===== config.mk =====
export PLATFORM = asap7
export DESIGN_NAME = change_dispenser
export DESIGN_NICKNAME = d
export VERILOG_FILES = /design/src/rtl/change_dispenser.sv
export SDC_FILE = /design/constraint.sdc
export NUM_CORES = 1
export LEC_CHECK = 0
export BUFFER_PORTS_ARGS = -buffer_cell BUFx4_ASAP7_75t_R
export CAP_MARGIN = 30
export CORE_UTILIZATION = 45
export CORNER = TC
export CTS_CLUSTER_SIZE = 25
export DETAILED_ROUTE_END_ITERATION = 8
export GPL_TIMING_DRIVEN = 0
export PLACE_DENSITY_LB_ADDON = 0.2
export REMOVE_ABC_BUFFERS = 1
export SETUP_SLACK_MARGIN = 5.0
export SLEW_MARGIN = 20
export SYNTH_ARGS = -nofsm -noshare
export SYNTH_HDL_FRONTEND = slang
export SYNTH_SLANG_ARGS = --single-unit

===== constraint.sdc =====
# times in ps, capacitances in fF
create_clock -name clk_i -period 330 [get_ports clk_i]
set_input_delay 66 -clock clk_i [delete_from_list [all_inputs] [get_ports clk_i]]
set_output_delay 66 -clock clk_i [all_outputs]
set_load 1 [all_outputs]

===== src/rtl/change_dispenser.sv =====
// Change dispenser: drives the soda motor, then pays change greedily (dimes first)
// one coin per valid/ready handshake, stalling in FAULT when inventory runs short.
module change_dispenser #(
  parameter int CNT_W       = 4,
  parameter int NICKEL_INIT = 8,
  parameter int DIME_INIT   = 8
) (
  input  logic             clk_i,
  input  logic             rst_i,
  input  logic             soda_i,
  input  logic [2:0]       change_i,
  output logic             vend_o,
  input  logic             vend_ack_i,
  output logic             coin_valid_o,
  output logic             coin_dime_o,
  input  logic             coin_ready_i,
  input  logic             refill_i,
  output logic             busy_o,
  output logic             done_o,
  output logic             fault_o,
  output logic             illegal_o,
  output logic [CNT_W-1:0] nickel_cnt_o,
  output logic [CNT_W-1:0] dime_cnt_o
);

  typedef enum logic [2:0] {
    S_IDLE,
    S_VEND,
    S_CHANGE,
    S_DONE,
    S_FAULT
  } state_t;

  state_t           state_q;
  logic [2:0]       rem_q;
  logic [CNT_W-1:0] nickel_q;
  logic [CNT_W-1:0] dime_q;
  logic             vend_q;
  logic             coin_valid_q;
  logic             coin_dime_q;
  logic             busy_q;
  logic             done_q;
  logic             fault_q;
  logic             illegal_q;

  logic [1:0]       pick_d;
  logic [2:0]       rem_after_d;
  logic             xfer_d;

  // Returns {coin available, coin is a dime}; dimes take priority when rem >= 2.
  function automatic logic [1:0] pick_coin(input logic [2:0]       rem,
                                           input logic [CNT_W-1:0] nickels,
                                           input logic [CNT_W-1:0] dimes);
    if (rem >= 3'd2 && dimes != '0) return 2'b11;
    if (rem != 3'd0 && nickels != '0) return 2'b10;
    return 2'b00;
  endfunction

  always_comb begin
    pick_d      = pick_coin(rem_q, nickel_q, dime_q);
    xfer_d      = coin_valid_q && coin_ready_i;
    rem_after_d = rem_q - (coin_dime_q ? 3'd2 : 3'd1);
  end

  always_ff @(posedge clk_i) begin
    if (rst_i) begin
      state_q      <= S_IDLE;
      rem_q        <= 3'd0;
      nickel_q     <= CNT_W'(NICKEL_INIT);
      dime_q       <= CNT_W'(DIME_INIT);
      vend_q       <= 1'b0;
      coin_valid_q <= 1'b0;
      coin_dime_q  <= 1'b0;
      busy_q       <= 1'b0;
      done_q       <= 1'b0;
      fault_q      <= 1'b0;
      illegal_q    <= 1'b0;
    end else begin
      done_q <= 1'b0;
      case (state_q)
        S_IDLE: begin
          if (refill_i) begin
            nickel_q <= CNT_W'(NICKEL_INIT);
            dime_q   <= CNT_W'(DIME_INIT);
          end
          if (soda_i) begin
            if (change_i > 3'd4) begin
              rem_q     <= 3'd0;
              illegal_q <= 1'b1;
            end else begin
              rem_q <= change_i;
            end
            state_q <= S_VEND;
            vend_q  <= 1'b1;
            busy_q  <= 1'b1;
          end
        end

        S_VEND: begin
          if (vend_ack_i) begin
            vend_q <= 1'b0;
            if (rem_q == 3'd0) begin
              state_q <= S_DONE;
              done_q  <= 1'b1;
            end else if (pick_d[1]) begin
              state_q      <= S_CHANGE;
              coin_valid_q <= 1'b1;
              coin_dime_q  <= pick_d[0];
            end else begin
              state_q <= S_FAULT;
              fault_q <= 1'b1;
            end
          end
        end

        // coin_valid_q low in this state is the one-cycle gap between coins,
        // where the next coin is chosen from the already-updated inventory.
        S_CHANGE: begin
          if (coin_valid_q) begin
            if (xfer_d) begin
              if (coin_dime_q) begin
                if (dime_q != '0) dime_q <= dime_q - CNT_W'(1);
              end else begin
                if (nickel_q != '0) nickel_q <= nickel_q - CNT_W'(1);
              end
              rem_q        <= rem_after_d;
              coin_valid_q <= 1'b0;
              coin_dime_q  <= 1'b0;
              if (rem_after_d == 3'd0) begin
                state_q <= S_DONE;
                done_q  <= 1'b1;
              end
            end
          end else if (pick_d[1]) begin
            coin_valid_q <= 1'b1;
            coin_dime_q  <= pick_d[0];
          end else begin
            state_q <= S_FAULT;
            fault_q <= 1'b1;
          end
        end

        S_DONE: begin
          state_q <= S_IDLE;
          busy_q  <= 1'b0;
        end

        S_FAULT: begin
          if (refill_i) begin
            nickel_q <= CNT_W'(NICKEL_INIT);
            dime_q   <= CNT_W'(DIME_INIT);
            fault_q  <= 1'b0;
            state_q  <= S_CHANGE;
          end
        end

        default: begin
          state_q      <= S_IDLE;
          vend_q       <= 1'b0;
          coin_valid_q <= 1'b0;
          busy_q       <= 1'b0;
          fault_q      <= 1'b0;
        end
      endcase
    end
  end

  assign vend_o       = vend_q;
  assign coin_valid_o = coin_valid_q;
  assign coin_dime_o  = coin_dime_q;
  assign busy_o       = busy_q;
  assign done_o       = done_q;
  assign fault_o      = fault_q;
  assign illegal_o    = illegal_q;
  assign nickel_cnt_o = nickel_q;
  assign dime_cnt_o   = dime_q;

endmodule


== Word level (Yosys, flattened, before mapping) ==
Cells that the tools add are included.
Operators by class
  muxes and demuxes: 63
  equality and inequality tests: 20
  order comparisons: 2
  $add $sub $neg: 3
  bitwise operators: 4
  reductions and logical operators: 27
Operators by type and width (count)
  2-to-1 mux 3 bit: 13
  2-to-1 mux 4 bit: 9
  2-to-1 mux 1 bit: 26
  inequality test 2 bit (second input constant): 12
  AND reduction 6 bit: 3
  one-hot mux 4 bit (2 select lines): 2
  one-hot mux 3 bit (4 select lines): 1
  AND reduction 4 bit: 3
  2-to-1 mux 2 bit: 5
  zero test 3 bit: 3
  inequality test 3 bit (second input constant): 3
  OR reduction 3 bit: 3
  nonzero test 4 bit: 2
  subtractor 4 x 1 -> 4 bit (second input constant): 2
  equality test 3 x 2 -> 1 bit (second input constant): 2
  one-hot mux 1 bit (2 select lines): 3
  one-hot mux 1 bit (3 select lines): 2
  one-hot mux 3 bit (2 select lines): 1
  AND reduction 3 bit: 2
  nonzero test 2 bit: 3
  AND reduction 5 bit: 1
  NOT 1 bit: 4
  one-hot mux 1 bit (4 select lines): 1
  OR reduction 2 bit: 2
  other kinds (9): 11
Storage, ports and cells
  bits in registers: 21

== Depth between registers and ports, before layout ==
Gate-level depths: netlist (run 1).
  depth in word-level cells: 10
  mapped depth: 7
  mapped depth without buffers: 6

== Worst setup path after synthesis (run 1) ==
No wires, ideal clock.
  path type: reg2reg
  start point: register rem_q[2]
  end point: register state_q[0]
  cell stages (with the launch flop): 7
  arrival time: 249.7 ps
  path buffers: 0
  setup slack: 61.7 ps
  required time: 311.4 ps
  path through: DFFHQNx1 AND3x2 OA22x2 AOI211x1 AOI211x1 AND2x2 OA21x2
Between the ends
  cells in the longest elaborated chain, start to end: 8
RTL lines
  start, declared: line 35  | logic [2:0] rem_q;
  start signal, assigned: line 91  | rem_q <= change_i;
  start signal, assigned: line 126  | rem_q <= rem_after_d;
  nonzero test 3 bit: line 55  | if (rem != 3'd0 && nickels != '0) return 2'b10;
  logical AND 1 bit: line 55
  2-to-1 mux 1 bit (2 in series): line 55
  2-to-1 mux 2 bit: line 56  | return 2'b00;
  2-to-1 mux 2 bit: line 55
  inequality test 3 bit (no source line)
  AND reduction 6 bit (no source line)
  end signal, assigned: line 67  | state_q <= S_IDLE;
  end signal, assigned: line 93  | state_q <= S_VEND;
  end signal, assigned: line 103  | state_q <= S_DONE;
  end, declared: line 34  | state_t state_q;
Several ways; a longest one is shown, not always the timed one. The select of a mux whose other input is x is not followed.
A chain may end at the register's enable or synchronous reset.

== Worst setup path in the final report (run 1) ==
  start point: register state_q[0]
  end point: register dime_q[2] (netlist: dime_cnt_o[2])
Between the ends
  cells in the longest elaborated chain, start to end: 4
RTL lines
  equality test 3 bit / zero test 3 bit (equally long branches): line 80  | case (state_q)
  OR reduction 2 bit (no source line)
  inequality test 2 x 1 -> 1 bit (no source line) / nonzero test 2 bit (equally long branches)
  AND reduction 6 bit (no source line)
  end signal, assigned: line 70  | dime_q <= CNT_W'(DIME_INIT);
  end signal, assigned: line 84  | dime_q <= CNT_W'(DIME_INIT);
  end signal, assigned: line 122  | if (dime_q != '0) dime_q <= dime_q - CNT_W'(1);
  end, declared: line 37  | logic [CNT_W-1:0] dime_q;
Several ways; a longest one is shown, not always the timed one.

==> flow_summary_export.csv, run 1 <==
group,metric,value,unit
status,run_status,"completed",
clocking,ctsHoldBuffers,0,
critical_path,cp_common_cell,"AND2x2",
critical_path,cp_top_family,"simple AND/OR/NAND/NOR gates",
place,placed_cell_area,23.0,um^2
timing,rsz0062_at_grt,"false",
layout,antenna_cells,0,
job,cap_viol_max_count,0,
die,die_area,74.4,um^2
clocking,cts-htree-levels,1,
detailed_routing,wl_per_cell,1.55,um
synthesis,synth_comb_area_leader,"compound AO/OA/AOI/OAI gates",
die,fp.dieH,8.63,um
detailed_routing,vias,1444,
synthesis,ys_seq_elements,21,
critical_path,crit_buf_inv,0,
synthesis,seq_area_frac_synth,0.310,
critical_path,worstPathRequired,368,ps
synthesis,mappedNetlistArea,19.8,um^2
detailed_routing,drt-initial-drc-count,42,
min_path,min_path_type,"input port to flip-flop",
critical_path,worstSetupPathType,"flip-flop to flip-flop",
layout,areaGrowthSynthToFinish,18.0,%
layout,finish.instance_area,23.3,um^2
timing,fmax,3320,MHz
clocking,root_buffer,"BUFx2",
critical_path,critPathLaunchType,"flip-flop",
clocking,cts.sinks,21,
die,die_w,8.63,um
synthesis,yosys-top-cells-area,"DFFHQNx1 (31%), OA21x2 (9.3%), INVx1 (6.4%)",
synthesis,yosys.area_share.simple,0.250,
die,core-area,42.7,um^2
power,power_density,20100,mW/mm^2
timing,worst_pin_slew,105,ps
critical_path,worstPathArrival,340,ps
clocking,cts_setup_buffers,0,
clocking,cts_tree,"done",
synthesis,synth_largest_area_cell,"DFFHQNx1",
global_routing,grt_max_degree,13,
global_routing,grt.overflow.total,0,
critical_path,reg2reg_depth,6,
critical_path,r2r_start,"state_q[0]",
synthesis,synth.distinct_cells,32,
timing,fin_ws,28.8,ps
layout,drive_gt1_frac,0.410,
synthesis,synth_xor_area_frac,0.0324,
min_path,min_to,"coin_dime_o",
synthesis,synth-adder-area-share,0.00664,
power,p_clk_frac,0.078,
synthesis,synth_area_per_cell,0.119,um^2
detailed_routing,drc,0,
timing,tns,0,ps
power,power_switching,188,uW
synthesis,synthCells,166,
global_routing,grt_pass1_vias,1375,
clocking,clockBufferDepth,2,
clocking,clkTransAtPathRegs,38,ps
critical_path,rr_endpoint,"dime_cnt_o[2]",
min_path,whs_path_depth,2,
timing,drv_slew,0,
die,initial_core_util,0.463,
timing,fin_crit_sh,0.913,
critical_path,cp_max_fo,12,
power,pwr-share-comb,0.593,
layout,fillCellCount,218,
die,rows,24,
critical_path,reg2reg_slack,29,ps
place,dp_worst_setup_slack,32.6,ps
place,io_buffer_count,23,
clocking,ctsResizeCount,0,
synthesis,synth-compound-area-share,0.313,
timing,timing_hold_violations_final,0,
critical_path,crit_path_top_delay_cell,"DFFHQNx1",
detailed_routing,final_antenna_net_count,0,
detailed_routing,vias_per_cell,6.12,
synthesis,synth_warnings,1,
synthesis,async_flop_share,0,
layout,nets,198,
clocking,cts_buffers,3,
timing,slew-limit-headroom,0.673,
timing,period_needed,301,ps
place,hpwl,281,um
timing,skew,3.92,ps
synthesis,synth_flop_cell,"DFFHQNx1",
power,p_sw_frac,0.400,
global_routing,track_usage,0.0622,
power,leakage,0.0205,uW
power,ir_drop,3.47,mV
die,pin_count,24,
min_path,hp-start,"rst_i",
critical_path,path_cells,"AND2x2, AND2x2, AOI211x1, AND3x1, XNOR2x2, AND2x2",
power,p_int,281,uW
synthesis,yosysMostFrequentCell,"INVx1",
clocking,clock_latency,48,ps
critical_path,endpoint_kind,"flip-flop",
global_routing,grt_first_pass_wirelength,614,um
place,place_congestion,0.493,
timing,setup_viol,0,
synthesis,synth_top_area_share,0.310,
detailed_routing,drt_pre_antenna_iters,3,
synthesis,synth.top_cells.by_count,"INVx1 (29), DFFHQNx1 (21), OA21x2 (18)",
critical_path,critPathMaxStageDelay,101,ps
power,seqPwrFrac,0.329,
detailed_routing,routed_wl,366,um
## how the worst max path moves through the flow
stage                           from            end  depth (start not counted)
final                     state_q[0]  dime_cnt_o[2]                          6
after global routing      state_q[0]  dime_cnt_o[2]                          6
after CTS                 state_q[0]  dime_cnt_o[2]                          6
after detailed placement  state_q[0]  dime_cnt_o[2]                          6
after global placement    state_q[0]  dime_cnt_o[2]                          6
after floorplan           state_q[0]  dime_cnt_o[2]                          6
## power by group through the flow
stage	combinational (uW)	sequential (uW)	clock, uW
after global placement	275	158	0
final	278	154	36.7
after global routing	291	157	39.1
after CTS	279	155	36.9
after floorplan	229	153	0
after detailed placement	277	158	0
## registers in the layout, summed over array words and instances (netlist names), 3 cells and up
signal	flops
dime_cnt_o	4
nickel_cnt_o	4
rem_q	3
state_q	3
## placed cells by master, fill, tap and decap left out, drive strengths merged
cell    instances
OA211           5
MAJ             1
OAI21           4
OR4             1
DFFHQN         21
AOI221          1
AND2           10
AOI211          6
AND3           12
NOR2            8
INV            29
NOR3            1
OR2             5
XNOR2           2
AND4            4
OA21           18
AO33            1
OR3             3
XOR2            2
AO32            1
BUF            27
AOI21           4
NAND2          10
AO21            9
OA31            1
AO221           1
OA22            1
## per-layer routing
metal	up-vias	wire [um]	track usage
M4	14	33	0.0174
M1	608	-	-
M6	0	0	0
M2	754	144	0.144
M7	-	0	0
M3	68	173	0.120
M5	0	13	0.0205
## stage by stage
step           std cells  hold slack (ps)  power (uW)  utilization
6_report             236             36.6         469        0.546
5_1_grt              236             34.2         488        0.546
4_1_cts              236             36.2         470        0.546
3_5_place_dp         232             58.0         436        0.540
3_3_place_gp         232             55.6         432        0.540
2_1_floorplan        161             53.6         382            -
## logic make-up (layout without fill, tap and decap cells)
| kind of cell | Yosys count | after routing |
|---|---|---|
| AND/OR/NAND/NOR | 54 | 54 |
| AO/OA/AOI/OAI | 52 | 52 |
| buffers and inverters | 34 | 56 |
| flip-flops | 21 | 21 |
| XOR/XNOR | 4 | 4 |
| adder cells (fa/ha/maj) | 1 | 1 |
## layout make-up
type                    instances  area (um^2)  share of cell area
repair buffers                 23         2.35               0.101
multi-input cells             111         11.9               0.510
flip-flops and latches         21         6.12               0.263
inverters                      29         1.27              0.0544
clock buffers                   4        0.292              0.0125
well taps                      48         1.40              0.0600
No activity file was read; power rests on OpenSTA's default activity.
==> run 2: changes to the inputs <==
CTS_BUF_LIST = BUFx4_ASAP7_75t_R BUFx8_ASAP7_75t_R   (was not set)
==> run 2 against run 1 <==
  * Hold slack worse by 1.1 ps
  * Non-clock buffer count is the same
  * Register-to-register slack gained 2 ps
  * Critical endpoint unchanged
==> flow_summary_export.csv, run 2 (synthesis results as in run 1) <==
group,metric,value,unit
critical_path,reg2reg_slack,31,ps
die,core-area,42.7,um^2
place,placed_cell_area,23.0,um^2
die,initial_core_util,0.463,
clocking,cts.sinks,21,
timing,drv_slew,0,
critical_path,worstPathArrival,342,ps
place,hpwl,281,um
min_path,hp-start,"rst_i",
clocking,clock_latency,53,ps
power,power_density,20400,mW/mm^2
global_routing,grt_pass1_vias,1385,
critical_path,critPathLaunchType,"flip-flop",
detailed_routing,final_antenna_net_count,0,
clocking,clockBufferDepth,2,
detailed_routing,drc,0,
critical_path,cp_max_fo,12,
detailed_routing,wl_per_cell,1.56,um
timing,period_needed,299,ps
layout,drive_gt1_frac,0.410,
clocking,clkTransAtPathRegs,24,ps
detailed_routing,vias,1513,
critical_path,endpoint_kind,"flip-flop",
power,power_switching,188,uW
power,seqPwrFrac,0.323,
timing,slew-limit-headroom,0.666,
layout,finish.instance_area,23.4,um^2
layout,antenna_cells,0,
power,p_clk_frac,0.096,
clocking,cts-htree-levels,1,
detailed_routing,drt-initial-drc-count,29,
timing,rsz0062_at_grt,"false",
clocking,cts_buffers,3,
power,ir_drop,3.67,mV
detailed_routing,drt_pre_antenna_iters,2,
timing,timing_hold_violations_final,0,
clocking,ctsHoldBuffers,0,
layout,areaGrowthSynthToFinish,18.6,%
critical_path,critPathLaunch,"state_q[0]",
global_routing,track_usage,0.0627,
power,p_sw_frac,0.392,
critical_path,r2r_start,"state_q[0]",
job,cap_viol_max_count,0,
layout,final_common_cell,"INVx1",
global_routing,grt.overflow.total,0,
power,pwr-share-comb,0.580,
die,die_w,8.63,um
power,leakage,0.0207,uW
status,run_status,"completed",
min_path,min_path_type,"input port to flip-flop",
die,die_area,74.4,um^2
layout,nets,198,
timing,whs,35.5,ps
detailed_routing,routed_wl,367,um
timing,worst_pin_slew,107,ps
timing,fmax,3340,MHz
timing,tns,0,ps
timing,skew,2.79,ps
timing,setup_viol,0,
critical_path,worstSetupPathType,"flip-flop to flip-flop",
clocking,ctsResizeCount,0,
clocking,root_buffer,"BUFx4",
die,pin_count,24,
clocking,cts_setup_buffers,0,
die,fp.dieH,8.63,um
power,p_int,291,uW
place,place_congestion,0.493,
die,rows,24,
global_routing,grt_first_pass_wirelength,615,um
place,io_buffer_count,23,
timing,fin_crit_sh,0.907,
detailed_routing,vias_per_cell,6.41,
global_routing,grt_max_degree,13,
layout,most-common-layout-cells,"INVx1 (29), BUFx4 (27), DFFHQNx1 (21)",
clocking,cts_tree,"done",
critical_path,worstPathRequired,373,ps
[run 2: cell types whose count changed in the layout (fill, tap and decap cells not counted)]
cell,delta
BUFx2,-4
BUFx4,+4
[run 2: path summary, 6_finish.rpt]
check,end,depth (start not counted)
max,dime_cnt_o[2],6
min,coin_dime_o,2
max reg2reg,dime_cnt_o[2],6
min reg2reg,nickel_cnt_o[3],1
[run 2: layer usage]
metal / global-route usage / wire (um)
M7: 0 / 0
M2: 0.144 / 145
M4: 0.0174 / 32
M3: 0.120 / 175
M6: 0 / 0
M5: 0.0239 / 14
[run 2: through the flow]
step,util,std cells,power [uW],setup WS (ps)
floorplan,-,161,382,53.1
global placement,0.540,232,432,35.1
detailed placement,0.540,232,436,32.6
CTS,0.549,236,480,32.5
global route,0.549,236,497,22.9
finish,0.549,236,479,30.8
[run 2: layout make-up]
class / count / area, um^2
Sequential cell: 21 / 6.12
Tap cell: 48 / 1.40
Clock buffer: 4 / 0.408
Inverter: 29 / 1.27
Timing Repair Buffer: 23 / 2.35
Multi-Input combinational cell: 111 / 11.9
Fill cell: 219 / 19.2
[run 2: critical path, stage by stage (launching register included)]
cell      delay (ps)
DFFHQNx1          98
AND2x2            43
AND2x2            33
AOI211x1          30
AND3x1            33
XNOR2x2           31
AND2x2            19
[run 2: power groups by stage]
stage / logic (uW) / registers, uW / clock network, uW
finish: 278 / 155 / 46.1
global placement: 275 / 158 / 0
detailed placement: 277 / 158 / 0
floorplan: 229 / 153 / 0
CTS: 279 / 155 / 46.3
global route: 291 / 157 / 48.7
